==> src/rtl/fetch_decode.sv <==
// Instruction fetch and decode front end.
// Fetches one byte per instruction from a simple req/ack memory, registers the
// decoded fields at the ack edge and holds them for the executor until consumed.
//
// state | meaning
// ------+-----------------------------------------------------------------
// IDLE  | one-cycle gap after reset or redirect, no fetch request
// FETCH | imem_req high with imem_addr = pc, waiting for imem_ack
// ISSUE | decoded instruction presented (dec_valid=1), waiting for !stall
// HALT  | halt opcode consumed, waiting for a redirect
module fetch_decode #(
  parameter logic [7:0] RESET_PC = 8'h00
) (
  input  logic       clk,
  input  logic       reset,
  output logic       imem_req,
  output logic [7:0] imem_addr,
  input  logic       imem_ack,
  input  logic [7:0] imem_data,
  input  logic       stall,
  input  logic       redirect_valid,
  input  logic [7:0] redirect_pc,
  output logic       dec_valid,
  output logic [4:0] opcode,
  output logic [2:0] imm,
  output logic [2:0] register,
  output logic       is_alu_op,
  output logic       is_mem_op,
  output logic       mem_rw,
  output logic [7:0] pc_out
);

  typedef enum logic [1:0] {
    IDLE  = 2'd0,
    FETCH = 2'd1,
    ISSUE = 2'd2,
    HALT  = 2'd3
  } state_t;

  localparam logic [4:0] OP_HALT = 5'b11111;

  state_t     state_q, state_d;
  logic [7:0] pc_q, pc_d;
  logic       dec_valid_q, dec_valid_d;
  logic       load_dec;

  logic [4:0] opcode_q;
  logic [2:0] imm_q;
  logic [2:0] register_q;
  logic       is_alu_op_q;
  logic       is_mem_op_q;
  logic       mem_rw_q;
  logic [7:0] pc_out_q;

  // Control state, program counter and issue flag.
  always_ff @(posedge clk or negedge reset) begin
    if (!reset) begin
      state_q     <= IDLE;
      pc_q        <= RESET_PC;
      dec_valid_q <= 1'b0;
    end else begin
      state_q     <= state_d;
      pc_q        <= pc_d;
      dec_valid_q <= dec_valid_d;
    end
  end

  // Next-state logic; a redirect overrides whatever the current state would do.
  always_comb begin
    state_d     = state_q;
    pc_d        = pc_q;
    dec_valid_d = dec_valid_q;
    load_dec    = 1'b0;
    if (redirect_valid) begin
      state_d     = IDLE;
      pc_d        = redirect_pc;
      dec_valid_d = 1'b0;
    end else begin
      case (state_q)
        IDLE: state_d = FETCH;
        FETCH: begin
          if (imem_ack) begin
            load_dec    = 1'b1;
            dec_valid_d = 1'b1;
            pc_d        = pc_q + 8'd1;
            state_d     = ISSUE;
          end
        end
        ISSUE: begin
          if (!stall) begin
            dec_valid_d = 1'b0;
            state_d     = (opcode_q == OP_HALT) ? HALT : FETCH;
          end
        end
        HALT:    state_d = HALT;
        default: state_d = IDLE;
      endcase
    end
  end

  // Decoded fields only move at an accepted ack; redirects leave them alone.
  always_ff @(posedge clk or negedge reset) begin
    if (!reset) begin
      opcode_q    <= 5'd0;
      imm_q       <= 3'd0;
      register_q  <= 3'd0;
      is_alu_op_q <= 1'b0;
      is_mem_op_q <= 1'b0;
      mem_rw_q    <= 1'b0;
      pc_out_q    <= 8'd0;
    end else if (load_dec) begin
      opcode_q    <= imem_data[7:3];
      imm_q       <= imem_data[2:0];
      register_q  <= imem_data[2:0];
      is_alu_op_q <= (imem_data[7:6] == 2'b00);
      is_mem_op_q <= (imem_data[7:6] == 2'b01);
      mem_rw_q    <= (imem_data[7:6] == 2'b01) & imem_data[3];
      pc_out_q    <= pc_q;
    end
  end

  assign imem_req  = (state_q == FETCH);
  assign imem_addr = pc_q;
  assign dec_valid = dec_valid_q;
  assign opcode    = opcode_q;
  assign imm       = imm_q;
  assign register  = register_q;
  assign is_alu_op = is_alu_op_q;
  assign is_mem_op = is_mem_op_q;
  assign mem_rw    = mem_rw_q;
  assign pc_out    = pc_out_q;

endmodule
==> config.mk <==
export PLATFORM = asap7
export DESIGN_NAME = fetch_decode
export DESIGN_NICKNAME = d
export VERILOG_FILES = /design/src/rtl/fetch_decode.sv
export SDC_FILE = /design/constraint.sdc
export NUM_CORES = 1
export LEC_CHECK = 0
export BUFFER_PORTS_ARGS = -buffer_cell BUFx2_ASAP7_75t_R
export CELL_PAD_IN_SITES_DETAIL_PLACEMENT = 1
export CELL_PAD_IN_SITES_GLOBAL_PLACEMENT = 1
export CORE_MARGIN = 0.5
export CORE_UTILIZATION = 33
export CORNER = BC
export CTS_CLUSTER_DIAMETER = 20
export DETAILED_ROUTE_END_ITERATION = 6
export HOLD_SLACK_MARGIN = 15.0
export PLACE_DENSITY = 0.79
export SETUP_SLACK_MARGIN = 20.0
export SLEW_MARGIN = 15
export SYNTH_ARGS = -nofsm -noshare
export SYNTH_HDL_FRONTEND = slang
export SYNTH_SLANG_ARGS = --single-unit
==> constraint.sdc <==
# times in ps, capacitances in fF
create_clock -name clk -period 240 [get_ports clk]
set_input_delay 24 -clock clk [delete_from_list [all_inputs] [get_ports clk]]
set_output_delay 24 -clock clk [all_outputs]
set_load 1 [all_outputs]
After elaboration in Yosys (flattened, before gate mapping):

Index checks and enable logic that the tools add are counted.

* input bits: 21
* output and inout port bits: 32
* register bits: 30

* multiplexer cells: 15
* add/sub/neg operators: 1
* bitwise operators: 1
* reductions and logical operators: 8
* equal/unequal tests: 7

Operators with widths (count)
* $mux W8: 3
* $add A8 B1 Y8 const B: 1
* $mux W2: 4
* $pmux W2 S4: 1
* $mux W1: 6
* $eq A5 B5 Y1 const B: 1
* $eq A2 B1 Y1 const B: 2
* $eq A2 B2 Y1 const B: 2
* $logic_not A2 Y1: 2
* $reduce_and A2 Y1: 2
* $reduce_bool A2 Y1: 2
* $ne A3 B1 Y1 const B: 1
* $ne A3 B3 Y1 const B: 1
* $reduce_and A3 Y1: 1
* $reduce_bool A3 Y1: 1
* $pmux W1 S2: 1
* $and A1 B1 Y1: 1

Depth between registers and ports, before layout:

Gate-level depths: netlist of the first run.

* depth after elaboration: 5
* depth in mapped cells: 5
* gate-level depth less buffers: 4

Worst setup path before layout of the first run:

No wires, ideal clock.

* path kind: reg-to-reg
* start point: register state_q[0]
* end point: register pc_q[2] (netlist: imem_addr[2])
* path slack: 69.6 ps
* arrival: 155.8 ps
* period minus slack after synthesis: 170.4 ps
* data required time: 225.4 ps
* cell stages (with the launch flop): 6
* path through: DFFASRHQNx1 > INVx1 > AND4x2 > BUFx3 > AO32x1 > AO21x2

* word-level cells in the longest chain between the ends: 3

Ends and longest elaborated chain
* start, declared: RTL line 42 `state_t state_q, state_d;`
* start signal, assigned: RTL line 62 `state_q <= state_d;`
* $eq A2 B1 Y1: RTL line 79 `case (state_q)`
* $reduce_bool A2 Y1 (no line)
* $reduce_and A2 Y1 (no line)
* end signal, assigned: RTL line 63 `pc_q <= pc_d;`
* end, declared: RTL line 43 `logic [7:0] pc_q, pc_d;`

No other way between the ends.
A chain may end at the register's enable or synchronous reset.

Worst setup path in the final report of the first run:

* start point: register state_q[1]
* end point: register is_alu_op_q (netlist: is_alu_op)

* word-level cells in the longest chain between the ends: 3

Ends and longest elaborated chain
* $eq A2 B1 Y1: RTL line 79
* $mux W1: RTL line 79
* $mux W1: RTL line 74 `if (redirect_valid) begin`
* end signal, assigned: RTL line 115 `is_alu_op_q <= (imem_data[7:6] == 2'b00);`
* end, declared: RTL line 50 `logic is_alu_op_q;`

No other way between the ends.

==> impl_metrics.ini, run 1 <==
[status]
outcome = finished, final reports clean

[timing]
finalCritPeriodShare = 0.826
period_minus_slack_ps = 198
setup_tns_ps = 0
worst_pin_slew_ps = 97.3
setup-violations-final = 0
hold_viol = 0
finClkSkew_ps = 2.99
rsz0062_at_grt = no
drv_slew = 0
relSlewSlack = 0.696
fmax_ghz = 5.05

[finish]
finalNonFillerCells = 332
nets = 292
drive_gt1_frac = 0.456
antenna-diode-count = 0
area_growth_pct = 38.1
final_cell_area_um2 = 31.7
fillers = 490
multi_input_area_um2 = 8.94
seq_area_um2 = 11.4

[route]
viasPerCell = 5.43
wire_per_inst_um = 1.43
vias = 1803
drt_wl_total_um = 475
drtAntennaViolNets = 0
drtIter0Drc = 7
firstDrtPassIters = 3
drc = 0

[synthesis]
synthFlopType = DFFASRHQNx1
synthArstFlopShare = 1.00
synthCells = 167
synth_seq_cells = 30
avgSynthCellArea_um2 = 0.137
ys_top_cells_by_count = INVx1, DFFASRHQNx1, AND2x2
yosys.cell_types.count = 29
netlist_area_um2 = 22.9
synth_top_area_cell = DFFASRHQNx1
yosysSeqAreaShare = 0.496
synthTopCellsByArea = DFFASRHQNx1, INVx1, AND2x2
synth_most_common_cell = INVx1
yosysWarningCount = 1
synth_top_area_frac = 0.496

[setup_path]
reg2reg_depth = 6
critPathLaunchType = flip-flop
cp_max_fo = 11
slowest_stage = DFFASRHQNx1
timing.rr.start = state_q[1]$_DFFE_PN0P_
cp_data_arrival_time_ps = 222
crit_top_cell = BUFx2
crit_path_end_kind = flip-flop
worstSetupPathType = reg -> reg
r2r_slack_ps = 42
required_ps = 264
critPathTopFamily = simple AND/OR/NAND/NOR gates
cp_num_buf_inv = 3
reg2reg_to = is_alu_op$_DFFE_PN0P_
crit_chain = INVx1 > OR4x1 > OR3x1 > BUFx2 > OAI21x1 > BUFx2
critPathMaxStageDelay_ps = 58
cp_num_cells = 6

[pwr]
powerDensity_nw_per_um2 = 17600
max-vdd-ir-drop_uv = 3220
power_leakage_nw = 14.9

[clock_tree]
cts_tree = done
path_clk_slew_ps = 22
cts_buffer_depth = 2
cts_buffers = 5
cts_resized = 0
ctsRootBufferMaster = BUFx2
htreeDepth = 2
cts_num_sinks = 30
clk_latency_ps = 37

[hold_path]
hold-path-endpoint = state_q[1]$_DFFE_PN0P_
min_from = imem_ack
hold_path_depth = 4
hp-class = in -> reg

[placed_design]
dpl_cell_area_um2 = 29.0
gp_congestion = 0.500
io_buffers = 52
dp_cells = 300
hpwl_um = 343

[run]
cap_violations = 0

[grt]
grt_pass1_wl_um = 790
grt_max_degree = 33
grt_pass1_vias = 1846
track_usage = 0.0713
gr-total-overflow = 0

[floorplan]
initial_core_util = 0.343
dieArea_um2 = 87.2
coreArea_um2 = 66.9
die_h_um = 9.34
fp.dieW_um = 9.34
boundaryPins = 53
num_rows = 30
## layout by cell type, fill, tap and decap left out, types with 4 or more instances in the layout
master / instances
AND2x2: 16
AND3x1: 8
AO21x1: 14
BUFx2: 81
DFFASRHQNx1: 30
INVx1: 36
NAND2x1: 9
NOR2x1: 4
OA21x2: 9
OR3x1: 4
TIEHIx1: 30
## final cells by class
| type | count | area share |
|---|---|---|
| inverters | 37 | 0.0515 |
| tie cells | 30 | 0.0414 |
| well taps | 60 | 0.0552 |
| clock inverters | 1 | 0.00230 |
| multi-input cells | 89 | 0.282 |
| repair buffers | 78 | 0.182 |
| clock buffers | 7 | 0.0262 |
| flip-flops and latches | 30 | 0.359 |
## through the flow
stage	power, mW	util	setup WS (ps)	hold slack, ps
4_1_cts	0.559	0.472	42.5	16.1
6_report	0.556	0.473	41.8	17.7
2_1_floorplan	0.339	-	69.6	7.10
3_5_place_dp	0.398	0.434	57.6	38.6
5_1_grt	0.577	0.473	35.8	17.9
3_3_place_gp	0.396	0.434	61.1	38.0
## power by group
part | leakage [nW] | internal, mW | switching, mW
Combinational | 10.7 | 0.0954 | 0.0782
Clock | 0.723 | 0.0862 | 0.0687
Sequential | 3.46 | 0.204 | 0.0238
Total | 14.9 | 0.386 | 0.171
## sequential cells by signal (all words and copies together) (netlist names)
register   flops
mem_rw         1
state_q        2
is_mem_op      1
is_alu_op      1
imem_addr      8
opcode         5
pc_out         8
register       3
dec_valid      1
## worst max-delay path by stage
stage / from / to / slack (ps)
after detailed placement: state_q[0]$_DFFE_PN0P_ / imem_addr[2]$_DFFE_PN0P_ / 58
after global placement: state_q[0]$_DFFE_PN0P_ / imem_addr[4]$_DFFE_PN0P_ / 61
after CTS: state_q[1]$_DFFE_PN0P_ / is_alu_op$_DFFE_PN0P_ / 43
final: state_q[1]$_DFFE_PN0P_ / is_alu_op$_DFFE_PN0P_ / 42
after floorplan: state_q[0]$_DFFE_PN0P_ / imem_addr[2]$_DFFE_PN0P_ / 70
after global routing: state_q[1]$_DFFE_PN0P_ / is_alu_op$_DFFE_PN0P_ / 36
## worst register-to-register path, stage delays in order (launching register included)
cell and delay, ps:
DFFASRHQNx1 58, INVx1 19, OR4x1 48, OR3x1 26, BUFx2 14, OAI21x1 5, BUFx2 15
## cell families after synthesis
group / synth area share
AO/OA/AOI/OAI: 0.163
XOR/XNOR: 0.0210
buffers and inverters: 0.113
flip-flops: 0.496
other: 0.00191
AND/OR/NAND/NOR: 0.205
## metal layers
metal  track usage  up-vias  wire (µm)
M4          0.0211       41         27
M3           0.148       95        236
M7               0        -          0
M6               0        0          0
M1               -      706          -
M2           0.152      961        185
M5          0.0279        0         25
## repair_timing
| action | in CTS | in global routing |
|---|---|---|
| setup buffers | 0 | 0 |
| hold buffers | 23 | 1 |
| hold endpoints to repair | 49 | 1 |
Power figures use the tool's default switching activity.
==> inputs of run 2 (changes only) <==
- PLACE_DENSITY: 0.79 -> 0.82
- clock period: 240 -> 169 ps (I/O delays scaled with it)
==> run 2 against run 1 <==
  * Die area unchanged
  * Fmax up 28%
  * Count of clock-buffer cells in the layout up 1
  * Clock power up 32%
  * Hold slack worse by 4.3 ps
  * Clock skew down 0.55 ps
  * Largest cell class unchanged
  * Critical endpoint is now imem_addr[2]$_DFFE_PN0P_
  * Largest power group unchanged
==> impl_metrics.ini, run 2 (synthesized netlist as in run 1, its figures left out) <==
[pwr]
share_seq_of_total_power = 0.386
p_switching_mw = 0.251
clkPwrFrac = 0.248
power_leakage_nw = 18.5
max-vdd-ir-drop_uv = 4380
powerDensity_nw_per_um2 = 23200
p_total_mw = 0.826
switching_share = 0.305
intPower_mw = 0.574
p_comb_frac = 0.366

[floorplan]
initial_core_util = 0.343
num_rows = 30
fp.dieW_um = 9.34
coreArea_um2 = 66.9
boundaryPins = 53
dieArea_um2 = 87.2
die_h_um = 9.34

[grt]
grt_max_degree = 31
track_usage = 0.0820
grt_pass1_wl_um = 884
grt_pass1_vias = 1970
gr-total-overflow = 0

[route]
wire_per_inst_um = 1.56
drtAntennaViolNets = 0
m2Wirelength_um = 215
wl_m3_um = 296
drtIter0Drc = 20
viasPerCell = 5.46
firstDrtPassIters = 3
drc = 0
wl_m4_um = 42
vias = 2025
top_layer = M5
drt_wl_total_um = 577

[status]
outcome = finished, final reports clean

[finish]
area_growth_pct = 55.2
nets = 331
fillers = 515
layout_commonest_cell = BUFx2
antenna-diode-count = 0
drive_gt1_frac = 0.547
final_cell_mix = BUFx2, INVx1, DFFASRHQNx1, TIEHIx1, BUFx3

[timing]
relSlewSlack = 0.687
hold_viol = 0
drv_slew = 0
setup_tns_ps = 0
finClkSkew_ps = 2.44
period_minus_slack_ps = 155
setup-violations-final = 0
fmax_ghz = 6.44
rsz0062_at_grt = yes
finalCritPeriodShare = 0.919
worst_pin_slew_ps = 100

[setup_path]
required_ps = 192
timing.rr.start = state_q[0]$_DFFE_PN0P_
reg2reg_depth = 5
worstSetupPathType = reg -> reg
crit_path_end_kind = flip-flop
cp_data_arrival_time_ps = 179
cp_max_fo = 12
reg2reg_to = imem_addr[2]$_DFFE_PN0P_
r2r_slack_ps = 14
critPathLaunchType = flip-flop

[clock_tree]
clk_latency_ps = 36
cts_buffers = 5
ctsRootBufferMaster = BUFx2
cts_tree = done
cts_buffer_depth = 2
cts_num_sinks = 30
htreeDepth = 2
path_clk_slew_ps = 21

[placed_design]
hpwl_um = 360
gp_congestion = 0.497
io_buffers = 52

[hold_path]
hp-class = in -> async

[run]
cap_violations = 0
==> run 2: cell count changes in the layout (fill, tap and decap cells not counted), moves of 4 or more <==
cell	change
INVx1	-6
BUFx6f	+4
BUFx3	+25
BUFx2	+9
INVx2	+6
==> run 2: final cells by class <==
class | instances | area (µm²) | area share
inverter | 37 | 1.72 | 0.0483
multi-input combinational | 89 | 9.11 | 0.256
sequential | 30 | 11.4 | 0.319
timing repair buffer | 117 | 9.51 | 0.267
tie | 30 | 1.31 | 0.0368
tap | 60 | 1.75 | 0.0491
clock buffer | 8 | 0.846 | 0.0237
==> run 2: worst max path at each step <==
stage / startpoint / slack, ps / to
after floorplan: state_q[0]$_DFFE_PN0P_ / 6 / imem_addr[2]$_DFFE_PN0P_
after global placement: state_q[0]$_DFFE_PN0P_ / 11 / pc_out[6]$_DFFE_PN0P_
after detailed placement: state_q[0]$_DFFE_PN0P_ / 10 / pc_out[7]$_DFFE_PN0P_
after CTS: imem_addr[0]$_DFFE_PN0P_ / 16 / imem_addr[7]$_DFFE_PN0P_
after global routing: state_q[0]$_DFFE_PN0P_ / 10 / imem_addr[2]$_DFFE_PN0P_
final: state_q[0]$_DFFE_PN0P_ / 14 / imem_addr[2]$_DFFE_PN0P_
==> run 2: critical path, cell delays in order, from the launching register on <==
cell	delay (ps)
DFFASRHQNx1	48
INVx2	11
AND4x2	31
BUFx6f	17
AO32x1	20
AO21x2	14
==> run 2: routing by layer <==
layer  vias to the layer above  global-route usage
M1                         784                   -
M2                        1082               0.177
M3                         121               0.169
M4                          38              0.0230
M5                           0              0.0323
M6                           0                   0
M7                           -                   0
==> run 2: what timing repair did <==
item                                   CTS  global route
setup endpoints to repair               28            30
pin swaps                                8             2
hold buffers                            33             3
gates cloned                             0             1
setup buffers                            7             8
gates resized for setup                  6            14
endpoints found under the hold margin   51             3
==> run 2: power by group through the flow <==
stage	Sequential [mW]	Combinational [mW]	Clock [mW]
after global placement	0.324	0.252	0
after global routing	0.321	0.318	0.214
after floorplan	0.323	0.159	0
after CTS	0.318	0.283	0.206
after detailed placement	0.325	0.254	0
final	0.318	0.302	0.205
==> run 2: per-stage QoR <==
| stage | hold WS [ps] | instance area, µm² | util | cells | worst slack (ps) |
|---|---|---|---|---|---|
| floorplan | -0.00350 | 24.3 | - | 196 | 5.80 |
| global placement | 35.5 | 30.0 | 0.448 | 311 | 11.4 |
| detailed placement | 35.7 | 30.0 | 0.448 | 311 | 9.97 |
| CTS | 15.2 | 34.1 | 0.509 | 359 | 15.9 |
| global route | 15.3 | 35.6 | 0.532 | 371 | 9.93 |
| finish | 13.4 | 35.6 | 0.532 | 371 | 13.6 |
